**config.mk**
```make
export PLATFORM = ihp-sg13g2
export DESIGN_NAME = vga_fb_arbiter
export DESIGN_NICKNAME = d
export VERILOG_FILES = /design/src/rtl/vga_fb_arbiter.sv
export SDC_FILE = /design/constraint.sdc
export NUM_CORES = 1
export LEC_CHECK = 0
export BUFFER_PORTS_ARGS = -buffer_cell sg13g2_buf_2
export CAP_MARGIN = 20
export CORE_ASPECT_RATIO = 0.75
export CORE_MARGIN = 20
export CORE_UTILIZATION = 50
export DETAILED_ROUTE_END_ITERATION = 8
export PLACE_DENSITY = 0.93
export SKIP_LAST_GASP = 1
export SLEW_MARGIN = 30
export SYNTH_ARGS = -nofsm -noshare
export SYNTH_HDL_FRONTEND = slang
export SYNTH_SLANG_ARGS = --single-unit
export TNS_END_PERCENT = 100
```
**constraint.sdc**
```tcl
create_clock -name clk -period 1.17 [get_ports clk]
set_input_delay 0.117 -clock clk [delete_from_list [all_inputs] [get_ports clk]]
set_output_delay 0.117 -clock clk [all_outputs]
set_load 0.02 [all_outputs]
```
**src/rtl/vga_fb_arbiter.sv**
```systemverilog
`default_nettype none
// ============================================================================
// Module   : vga_fb_arbiter
// Purpose  : Shares one single-port synchronous frame-buffer RAM between a
//            pixel fetch engine and a host port. The RAM has a read latency of
//            one cycle.
//            - The pixel requester has fixed priority.
//            - A starvation counter forces one host slot after STARVE_LIMIT
//              consecutive pixel wins while a host access is waiting.
//            - All RAM command outputs are registered.
// Ports    : clk, arst_n            - clock, asynchronous active-low reset
//            pix_req/addr/gnt       - pixel read request; grant is combinational
//            pix_rvalid/rdata       - pixel read return, two cycles after grant
//            host_req/we/addr/wdata - host request, taken while host_ready_o=1
//            host_ready/ack/rdata   - host holding-register status, ack pulse
//                                     and registered read data
//            mem_en/we/addr/wdata   - registered RAM command
//            mem_rdata_i            - RAM read data
//            pix_stall_cnt_o        - pixel stall statistics
// Config   : VGA_FB_ARB_STATS_EN - when defined, a 16-bit saturating counter
//            of pixel stall cycles drives pix_stall_cnt_o. Otherwise the
//            output is tied to zero.
// Revision : 1.0 - initial release
// ============================================================================
module vga_fb_arbiter #(
    parameter int ADDR_W       = 16,
    parameter int DATA_W       = 32,
    parameter int STARVE_LIMIT = 8
) (
    input  logic              clk,
    input  logic              arst_n,
    input  logic              pix_req_i,
    input  logic [ADDR_W-1:0] pix_addr_i,
    output logic              pix_gnt_o,
    output logic              pix_rvalid_o,
    output logic [DATA_W-1:0] pix_rdata_o,
    input  logic              host_req_i,
    input  logic              host_we_i,
    input  logic [ADDR_W-1:0] host_addr_i,
    input  logic [DATA_W-1:0] host_wdata_i,
    output logic              host_ready_o,
    output logic              host_ack_o,
    output logic [DATA_W-1:0] host_rdata_o,
    output logic              mem_en_o,
    output logic              mem_we_o,
    output logic [ADDR_W-1:0] mem_addr_o,
    output logic [DATA_W-1:0] mem_wdata_o,
    input  logic [DATA_W-1:0] mem_rdata_i,
    output logic [15:0]       pix_stall_cnt_o
);

    localparam int                    C_STARVE_W   = $clog2(STARVE_LIMIT + 1);
    localparam logic [C_STARVE_W-1:0] C_STARVE_MAX = C_STARVE_W'(STARVE_LIMIT);

    typedef enum logic [1:0] {
        H_IDLE    = 2'd0,
        H_WAIT    = 2'd1,
        H_ISSUED  = 2'd2,
        H_CAPTURE = 2'd3
    } host_state_t;

    host_state_t             r_state;
    host_state_t             w_state_nxt;
    logic [C_STARVE_W-1:0]   r_starve_cnt;
    logic                    r_host_we;
    logic [ADDR_W-1:0]       r_host_addr;
    logic [DATA_W-1:0]       r_host_wdata;
    logic                    r_host_ack;
    logic [DATA_W-1:0]       r_host_rdata;
    logic                    r_mem_en;
    logic                    r_mem_we;
    logic [ADDR_W-1:0]       r_mem_addr;
    logic [DATA_W-1:0]       r_mem_wdata;
    logic                    r_pix_inflight;
    logic                    r_pix_rvalid;
    logic                    w_host_accept;
    logic                    w_host_issue;
    logic                    w_starved;
    logic                    w_pix_gnt;

    // ------------------------------------------------------------------
    // Host FSM next state and arbitration decision
    // ------------------------------------------------------------------
    always_comb begin
        w_state_nxt   = r_state;
        w_host_accept = 1'b0;
        w_host_issue  = 1'b0;
        w_starved     = (r_state == H_WAIT) && (r_starve_cnt == C_STARVE_MAX);
        case (r_state)
            H_IDLE: begin
                if (host_req_i) begin
                    w_host_accept = 1'b1;
                    w_state_nxt   = H_WAIT;
                end
            end
            H_WAIT: begin
                if (!pix_req_i || w_starved) begin
                    w_host_issue = 1'b1;
                    w_state_nxt  = H_ISSUED;
                end
            end
            H_ISSUED:  w_state_nxt = H_CAPTURE;
            H_CAPTURE: w_state_nxt = H_IDLE;
            default:   w_state_nxt = H_IDLE;
        endcase
        // A host issue only ever happens when the pixel is not granted, so the
        // two RAM command sources never collide.
        w_pix_gnt = pix_req_i && !w_starved;
    end

    always_ff @(posedge clk or negedge arst_n) begin
        if (!arst_n) begin
            r_state <= H_IDLE;
        end else begin
            r_state <= w_state_nxt;
        end
    end

    // ------------------------------------------------------------------
    // Host holding register, starvation counter and completion
    // ------------------------------------------------------------------
    always_ff @(posedge clk or negedge arst_n) begin
        if (!arst_n) begin
            r_host_we    <= 1'b0;
            r_host_addr  <= '0;
            r_host_wdata <= '0;
            r_starve_cnt <= '0;
            r_host_ack   <= 1'b0;
            r_host_rdata <= '0;
        end else begin
            if (w_host_accept) begin
                r_host_we    <= host_we_i;
                r_host_addr  <= host_addr_i;
                r_host_wdata <= host_wdata_i;
            end
            // Counts pixel wins while the host waits, starting from zero
            // for each new host access.
            if (w_host_accept) begin
                r_starve_cnt <= '0;
            end else if (r_state == H_WAIT && !w_host_issue
                         && r_starve_cnt != C_STARVE_MAX) begin
                r_starve_cnt <= r_starve_cnt + C_STARVE_W'(1);
            end
            r_host_ack <= (r_state == H_CAPTURE);
            if (r_state == H_CAPTURE && !r_host_we) begin
                r_host_rdata <= mem_rdata_i;
            end
        end
    end

    // ------------------------------------------------------------------
    // Registered RAM command and pixel return pipeline
    // ------------------------------------------------------------------
    always_ff @(posedge clk or negedge arst_n) begin
        if (!arst_n) begin
            r_mem_en       <= 1'b0;
            r_mem_we       <= 1'b0;
            r_mem_addr     <= '0;
            r_mem_wdata    <= '0;
            r_pix_inflight <= 1'b0;
            r_pix_rvalid   <= 1'b0;
        end else begin
            if (w_host_issue) begin
                r_mem_en    <= 1'b1;
                r_mem_we    <= r_host_we;
                r_mem_addr  <= r_host_addr;
                r_mem_wdata <= r_host_wdata;
            end else if (w_pix_gnt) begin
                r_mem_en   <= 1'b1;
                r_mem_we   <= 1'b0;
                r_mem_addr <= pix_addr_i;
            end else begin
                r_mem_en <= 1'b0;
                r_mem_we <= 1'b0;
            end
            // Grant in N, RAM enable in N+1, data back in N+2.
            r_pix_inflight <= w_pix_gnt;
            r_pix_rvalid   <= r_pix_inflight;
        end
    end

    assign pix_gnt_o    = w_pix_gnt;
    assign pix_rvalid_o = r_pix_rvalid;
    assign pix_rdata_o  = mem_rdata_i;
    assign host_ready_o = (r_state == H_IDLE);
    assign host_ack_o   = r_host_ack;
    assign host_rdata_o = r_host_rdata;
    assign mem_en_o     = r_mem_en;
    assign mem_we_o     = r_mem_we;
    assign mem_addr_o   = r_mem_addr;
    assign mem_wdata_o  = r_mem_wdata;

    // ------------------------------------------------------------------
    // Optional pixel stall statistics
    // ------------------------------------------------------------------
`ifdef VGA_FB_ARB_STATS_EN
    logic [15:0] r_stall_cnt;

    always_ff @(posedge clk or negedge arst_n) begin
        if (!arst_n) begin
            r_stall_cnt <= 16'h0000;
        end else if (pix_req_i && !w_pix_gnt && r_stall_cnt != 16'hFFFF) begin
            r_stall_cnt <= r_stall_cnt + 16'd1;
        end
    end

    assign pix_stall_cnt_o = r_stall_cnt;
`else
    assign pix_stall_cnt_o = 16'h0000;
`endif

endmodule
`default_nettype wire

```
==> metrics.txt, run 1 <==
status finished with violations; failing checks fanout limit; first-pass GRT wire length 42290 um; CTS H-tree lvls 5; clock skew 5.569 ps; total grt overflow 0; Crit-path slowest cell a221oi_1; Peak VDD IR between 15000 and 20000 uV; final setup vio count 0; Tightest Pin Transition 248.5 ps; Required @ worst endpoint 1370 ps; clock sink total 140; cell count after placement 658; mapped cell area 10740 um2; Initial Util 52.53%; Final Hold Viols 0; post-DP HPWL about 19000 um; CTS clock-pin slew for the worst setup and hold paths ~30 ps; Worst Hold Class reg -> reg; mux contribution to synthesized area 21.80%; CP bufs+invs 2; Placed Area roughly 13000 um2; Slew Viols, Final 0; Slew HR 90.09%; CP Capture Type register; Primary FF master, synth dfrbpq_1; Final GP Congestion 0.6207; Internal Power 16.55 mW; n_taps 0; IO Pins 235; Synth Instances between 400 and 500; complex-gate fraction of the synthesized area 2.721%; Yosys cell types 23; diode count 0; CTS tree built; I/O Buffers 218; wire length per cell 35.07 um; FP Rows 32; Max stage delay on crit path between 150 and 200 ps; Max Fanout on Critical Path 8; Final Cycle Share 98.43%; Critical Setup Path Class reg -> reg; Worst EP arrival around 1400 ps; max-fanout violation count 1; Metal4 wire len ~1200 um; Clock Tree Buf Depth 3; CP cell instances nor2b_2, and2_2, a21oi_2, buf_1, buf_4, a221oi_1; WL final 28930 um; switching power 5.245 mW; xor/xnor share of the synthesized area 0.2704%; 1st-pass router iterations 4; startpoint types register; CP delay by family, top compound AO/OA/AOI/OAI gates; DR iter-0 viols 305; P&R area growth vs syn 49.47%; Routed Antenna Nets 0; Die Area 34920 um2; Sw Share 24.07%; Synth Warn # 1; post-synthesis sequential area ratio 63.88%; Num CTS Buffers 49; Post-Syn Area per Cell 24.40 um2; vias about 4700; vias in the first global route 5055; total of max-cap violations 0; Sequential Power Share 47.9%; final std cells w/o fill 825; core area 20440 um2; Die X 209.2 um; post-synthesis simple-gate area fraction 4.056%; DRC Markers 0; CTS Root Cell buf_8; Clock Latency Late Sink between 300 and 400 ps; Tmin final 1152 ps; initial antenna violation count 0; die height about 170 um; Layout Nets 916; synthesized flop and latch total 140; ratio of cells with drive above 1 in the final layout 37.09%; Design Area, Final 16050 um2; LEAKAGE 463.4 nW; pwr dens around 1400 nW/um2; Metal2 Wirelength between 15000 and 20000 um; flop2flop setup slack 20 ps; pin count of the biggest net entering global routing 17; Clk pwr share 27.0%; largest family of logic cells by synthesized area multiplexers; Comb power frac 25.1%; vias per cell 5.739; Max Freq 868.4 MHz; Metal3 WL post-DR 11240 um; global-route usage over all layers 10.90%
-- layer usage --
metal	track usage, %	part of all wire, %	vias to the layer above
Metal5	0	0	-
Metal4	0.8509	4.0	0
Metal3	14.85	39	147
Metal2	29.85	57	2262
Metal1	-	-	2326
-- final timing paths --
| kind | from | cells past startpoint | endpoint |
|---|---|---|---|
| setup / recovery | r_starve_cnt[3]$_DFFE_PN0P_ | 6 | mem_addr_o[2]$_DFFE_PN0P_ |
| hold / removal | r_pix_inflight$_DFF_PN0_ | 0 | pix_rvalid_o$_DFF_PN0_ |
| setup reg to reg | r_starve_cnt[3]$_DFFE_PN0P_ | 6 | mem_addr_o[2]$_DFFE_PN0P_ |
| hold reg to reg | r_pix_inflight$_DFF_PN0_ | 0 | pix_rvalid_o$_DFF_PN0_ |
| max in group asynchronous | arst_n | 5 | mem_wdata_o[17]$_DFFE_PN0P_ |
| min in group asynchronous | arst_n | 2 | r_host_addr[8]$_DFFE_PN0P_ |
-- Yosys cell counts, drive strengths merged, types with 3 or more instances --
cell / count / area (um2)
and2: 6 / 56.25
nand3: 3 / 27.22
nand2: 5 / 36.29
o21ai: 4 / 36.29
a221oi: 16 / 232.2
buf: 72 / 669.5
dfrbpq: 140 / 6858
inv: 19 / 103.4
nor2: 36 / 264.9
mux2: 129 / 2341
-- layout by cell type (no fill, tap or decap), drive strengths merged, types with 3 or more instances in the layout --
| master | netlist | final |
|---|---|---|
| nor2 | 36 | 36 |
| a221oi | 16 | 16 |
| dlygate4sd3 | 0 | 100 |
| and2 | 6 | 6 |
| dfrbpq | 140 | 140 |
| mux2 | 129 | 129 |
| tielo | 1 | 16 |
| inv | 19 | 31 |
| nand2 | 5 | 5 |
| o21ai | 4 | 4 |
| nand3 | 3 | 3 |
| buf | 72 | 330 |
-- layout make-up --
class / instances / area [um2]
Tie cell: 16 / 116.1
Clock inverter: 12 / 65.32
Timing Repair Buffer: 381 / 4275
Multi-Input combinational cell: 208 / 3117
Clock buffer: 49 / 1504
Sequential cell: 140 / 6866
Inverter: 19 / 103.4
Fill cell: 663 / 4391
-- registers in the layout (all words and copies together) (netlist names), 2 cells and up --
name	cells
host_rdata_o	32
r_host_addr	16
mem_addr_o	16
mem_wdata_o	32
r_host_wdata	32
r_state	2
r_starve_cnt	4
-- what timing repair did --
item	in CTS	in global routing
hold buffers	100	0
setup buffers	6	1
endpoints found under the setup margin	1	47
pin swaps	2	2
gates resized for setup	6	16
endpoints found under the hold margin	101	0
-- cells by family (layout without fill, tap and decap cells) --
logic type,after synthesis,after routing
xor gates and xnor gates,2,2
buffers and inverters,91,461
other,1,16
DFF,140,140
and+or+nand+nor,55,55
AOI/OAI and AO/OA,22,22
muxes,129,129
-- per-stage QoR --
| step | power, mW | hold slack (ps) | worst slack (ps) | TNS [ps] | util [%] |
|---|---|---|---|---|---|
| after global placement | 15.18 | 185.0 | 103.0 | 0 | 62.23 |
| after floorplan | 13.46 | 183.6 | 198.4 | 0 | - |
| after detailed placement | 15.45 | 185.5 | 49.93 | 0 | 62.23 |
| after global routing | 22.56 | 201.3 | -6.784 | -6.784 | 78.52 |
| after CTS | 21.55 | 198.7 | 1.777 | 0 | 78.25 |
| final | 21.79 | 192.5 | 18.41 | 0 | 78.52 |
-- power by group through the flow --
stage	sequential, mW	combinational (mW)	clock, mW
2_1_floorplan	10.9	2.59	0
3_3_place_gp	10.3	4.89	0
3_5_place_dp	10.4	5.05	0
4_1_cts	10.4	5.33	5.84
5_1_grt	10.6	5.82	6.14
6_report	10.4	5.48	5.87
Note: power is estimated with default switching activity, not from simulation.
==> run 2, diff against run 1 <==
--- a/config.mk
+++ b/config.mk
@@ -9,9 +9,10 @@
 export CAP_MARGIN = 20
 export CORE_ASPECT_RATIO = 0.75
 export CORE_MARGIN = 20
-export CORE_UTILIZATION = 50
+export CORE_UTILIZATION = 35
 export DETAILED_ROUTE_END_ITERATION = 8
-export PLACE_DENSITY = 0.93
+export GPL_ROUTABILITY_DRIVEN = 0
+export PLACE_DENSITY = 0.72
 export SKIP_LAST_GASP = 1
 export SLEW_MARGIN = 30
 export SYNTH_ARGS = -nofsm -noshare
==> run 2 against run 1 <==
  * The flow still finishes with violations (fanout limit)
  * Total power fell by 1.7%
  * Non-clock buffer count rose by 4
  * Sequential cell count did not move
  * Critical endpoint is now pix_gnt_o
==> metrics.txt, run 2 (same netlist as run 1, synthesis figures left out) <==
Worst EP arrival 1020 ps; Slew Viols, Final 0; cell count after placement between 600 and 700; pwr dens approximately 1300 nW/um2; Worst Hold Margin 134.6 ps; Initial Util 36.12%; Placed Area 12740 um2; max-fanout violation count 1; pin count of the biggest net entering global routing 17; Max Freq 882.1 MHz; CP delay by family, top simple AND/OR/NAND/NOR gates; Clock Latency Late Sink 370 ps; CP cell instances nor2b_2, and2_2, a21oi_2, buf_8, buf_16; IO Pins 235; final setup vio count 0; setup TNS 0 ps; Max Fanout on Critical Path 2; post-DP HPWL 19410 um; RSZ-0062 raised after global routing true; fill cell count 1512; Final Hold Viols 0; core area 29720 um2; 1st-pass router iterations 4; P&R area growth vs syn 49.43%; Die X 242.2 um; final setup margin about 36 ps; CP bufs+invs 2; total of max-cap violations 0; final std cells w/o fill 829; Crit-path slowest cell dfrbpq_2; pre-CTS setup slack just over 60 ps; Final Cycle Share 96.90%; failing checks fanout limit; CTS tree built; Peak VDD IR 17680 uV; Clock Tree Buf Depth 3; Tmin final 1134 ps; vias 4393; Routed Antenna Nets 0; vias in the first global route 4910; startpoint types register; CTS H-tree lvls 5; Layout Nets between 900 and 1000; Worst Hold Class in -> async; Max stage delay on crit path 180 ps; Required @ worst endpoint between 1000 and 1500 ps; ratio of cells with drive above 1 in the final layout 36.43%; WL final 26360 um; CTS clock-pin slew for the worst setup and hold paths 30 ps; global-route usage over all layers under 10%; CTS Root Cell buf_8; FP Rows 39; Num CTS Buffers 49; LEAKAGE 1019 nW; first-pass GRT wire length 38570 um; vias per cell 5.299; I/O Buffers 218; most common library cell in the layout ignoring fill and taps buf_2; Tightest Pin Transition 232.9 ps; Design Area, Final around 16000 um2; Die Area ~46000 um2; wire length per cell ~32 um; diode count 0; Critical Setup Path Class reg -> out; DR iter-0 viols 166; CP Capture Type primary output; total grt overflow 0; die height 191.7 um; status finished with violations; most frequent cells in the layout buf_2, dfrbpq_1, mux2_1, dlygate4sd3_1, buf_1; DRC Markers 0; clock sink total between 100 and 150; Slew HR 90.71%; n_taps 0; clock skew 8.536 ps; initial antenna violation count 0
[run 2: cell types whose count changed in the layout (fill, tap and decap cells not counted), sizes merged]
| cell | before | now |
|---|---|---|
| buf | 330 | 335 |
| dlygate4sd3 | 100 | 99 |
[run 2: final timing paths]
check | slack (ps) | end | cells past startpoint | startpoint
worst max-delay path | 40 | pix_gnt_o | 5 | r_starve_cnt[3]$_DFFE_PN0P_
worst min-delay path | 130 | mem_wdata_o[27]$_DFFE_PN0P_ | 2 | arst_n
worst max register to register | 80 | mem_wdata_o[25]$_DFFE_PN0P_ | 7 | r_starve_cnt[3]$_DFFE_PN0P_
worst min register to register | 190 | pix_rvalid_o$_DFF_PN0_ | 0 | r_pix_inflight$_DFF_PN0_
max in group asynchronous | 630 | mem_addr_o[4]$_DFFE_PN0P_ | 3 | arst_n
min in group clk | 190 | pix_rvalid_o$_DFF_PN0_ | 0 | r_pix_inflight$_DFF_PN0_
[run 2: worst reg2reg max path: cells and delay by family, from the launching register on]
kind	cells	stage delay (ps)
AO/OA/AOI/OAI	1	90
flip-flops	1	180
AND/OR/NAND/NOR	2	200
multiplexers	1	180
buffers and inverters	3	320
[run 2: final cells by class]
cell class | instances | area [um2] | area share, %
clock buffers | 49 | 1504 | 9.376
clock inverters | 12 | 65.32 | 0.4071
inverters | 19 | 103.4 | 0.6447
multi-input cells | 208 | 3106 | 19.36
flip-flops and latches | 140 | 6866 | 42.80
tie cells | 16 | 116.1 | 0.7238
repair buffers | 385 | 4282 | 26.69
[run 2: repair_timing]
action                                 4_1_cts  5_1_grt
setup endpoints to repair                    1       35
hold buffers                                99        0
setup buffers                                7        0
endpoints found under the hold margin       99        0
gates resized for setup                      9        4
pin swaps                                    2        0
[run 2: per-layer routing]
layer | vias up | routed length, um | global-route usage (%)
Metal1 | 2339 | - | -
Metal2 | 1992 | 14800 | 19.12
Metal3 | 62 | 11240 | 11.54
Metal4 | 0 | 319 | 0
Metal5 | - | 0 | 0
[run 2: power by group]
part / switching [mW] / internal (mW) / total (mW)
clock: 1.72 / 4.08 / 5.80
sequential: 0.822 / 9.52 / 10.3
combinational: 2.39 / 2.89 / 5.28
[run 2: stage by stage]
| stage | power [mW] | util, % |
|---|---|---|
| 5_1_grt | 22.34 | 53.98 |
| 3_3_place_gp | 15.27 | 42.88 |
| 4_1_cts | 21.59 | 53.96 |
| 3_5_place_dp | 15.47 | 42.88 |
| 6_report | 21.42 | 53.98 |
| 2_1_floorplan | 13.46 | - |
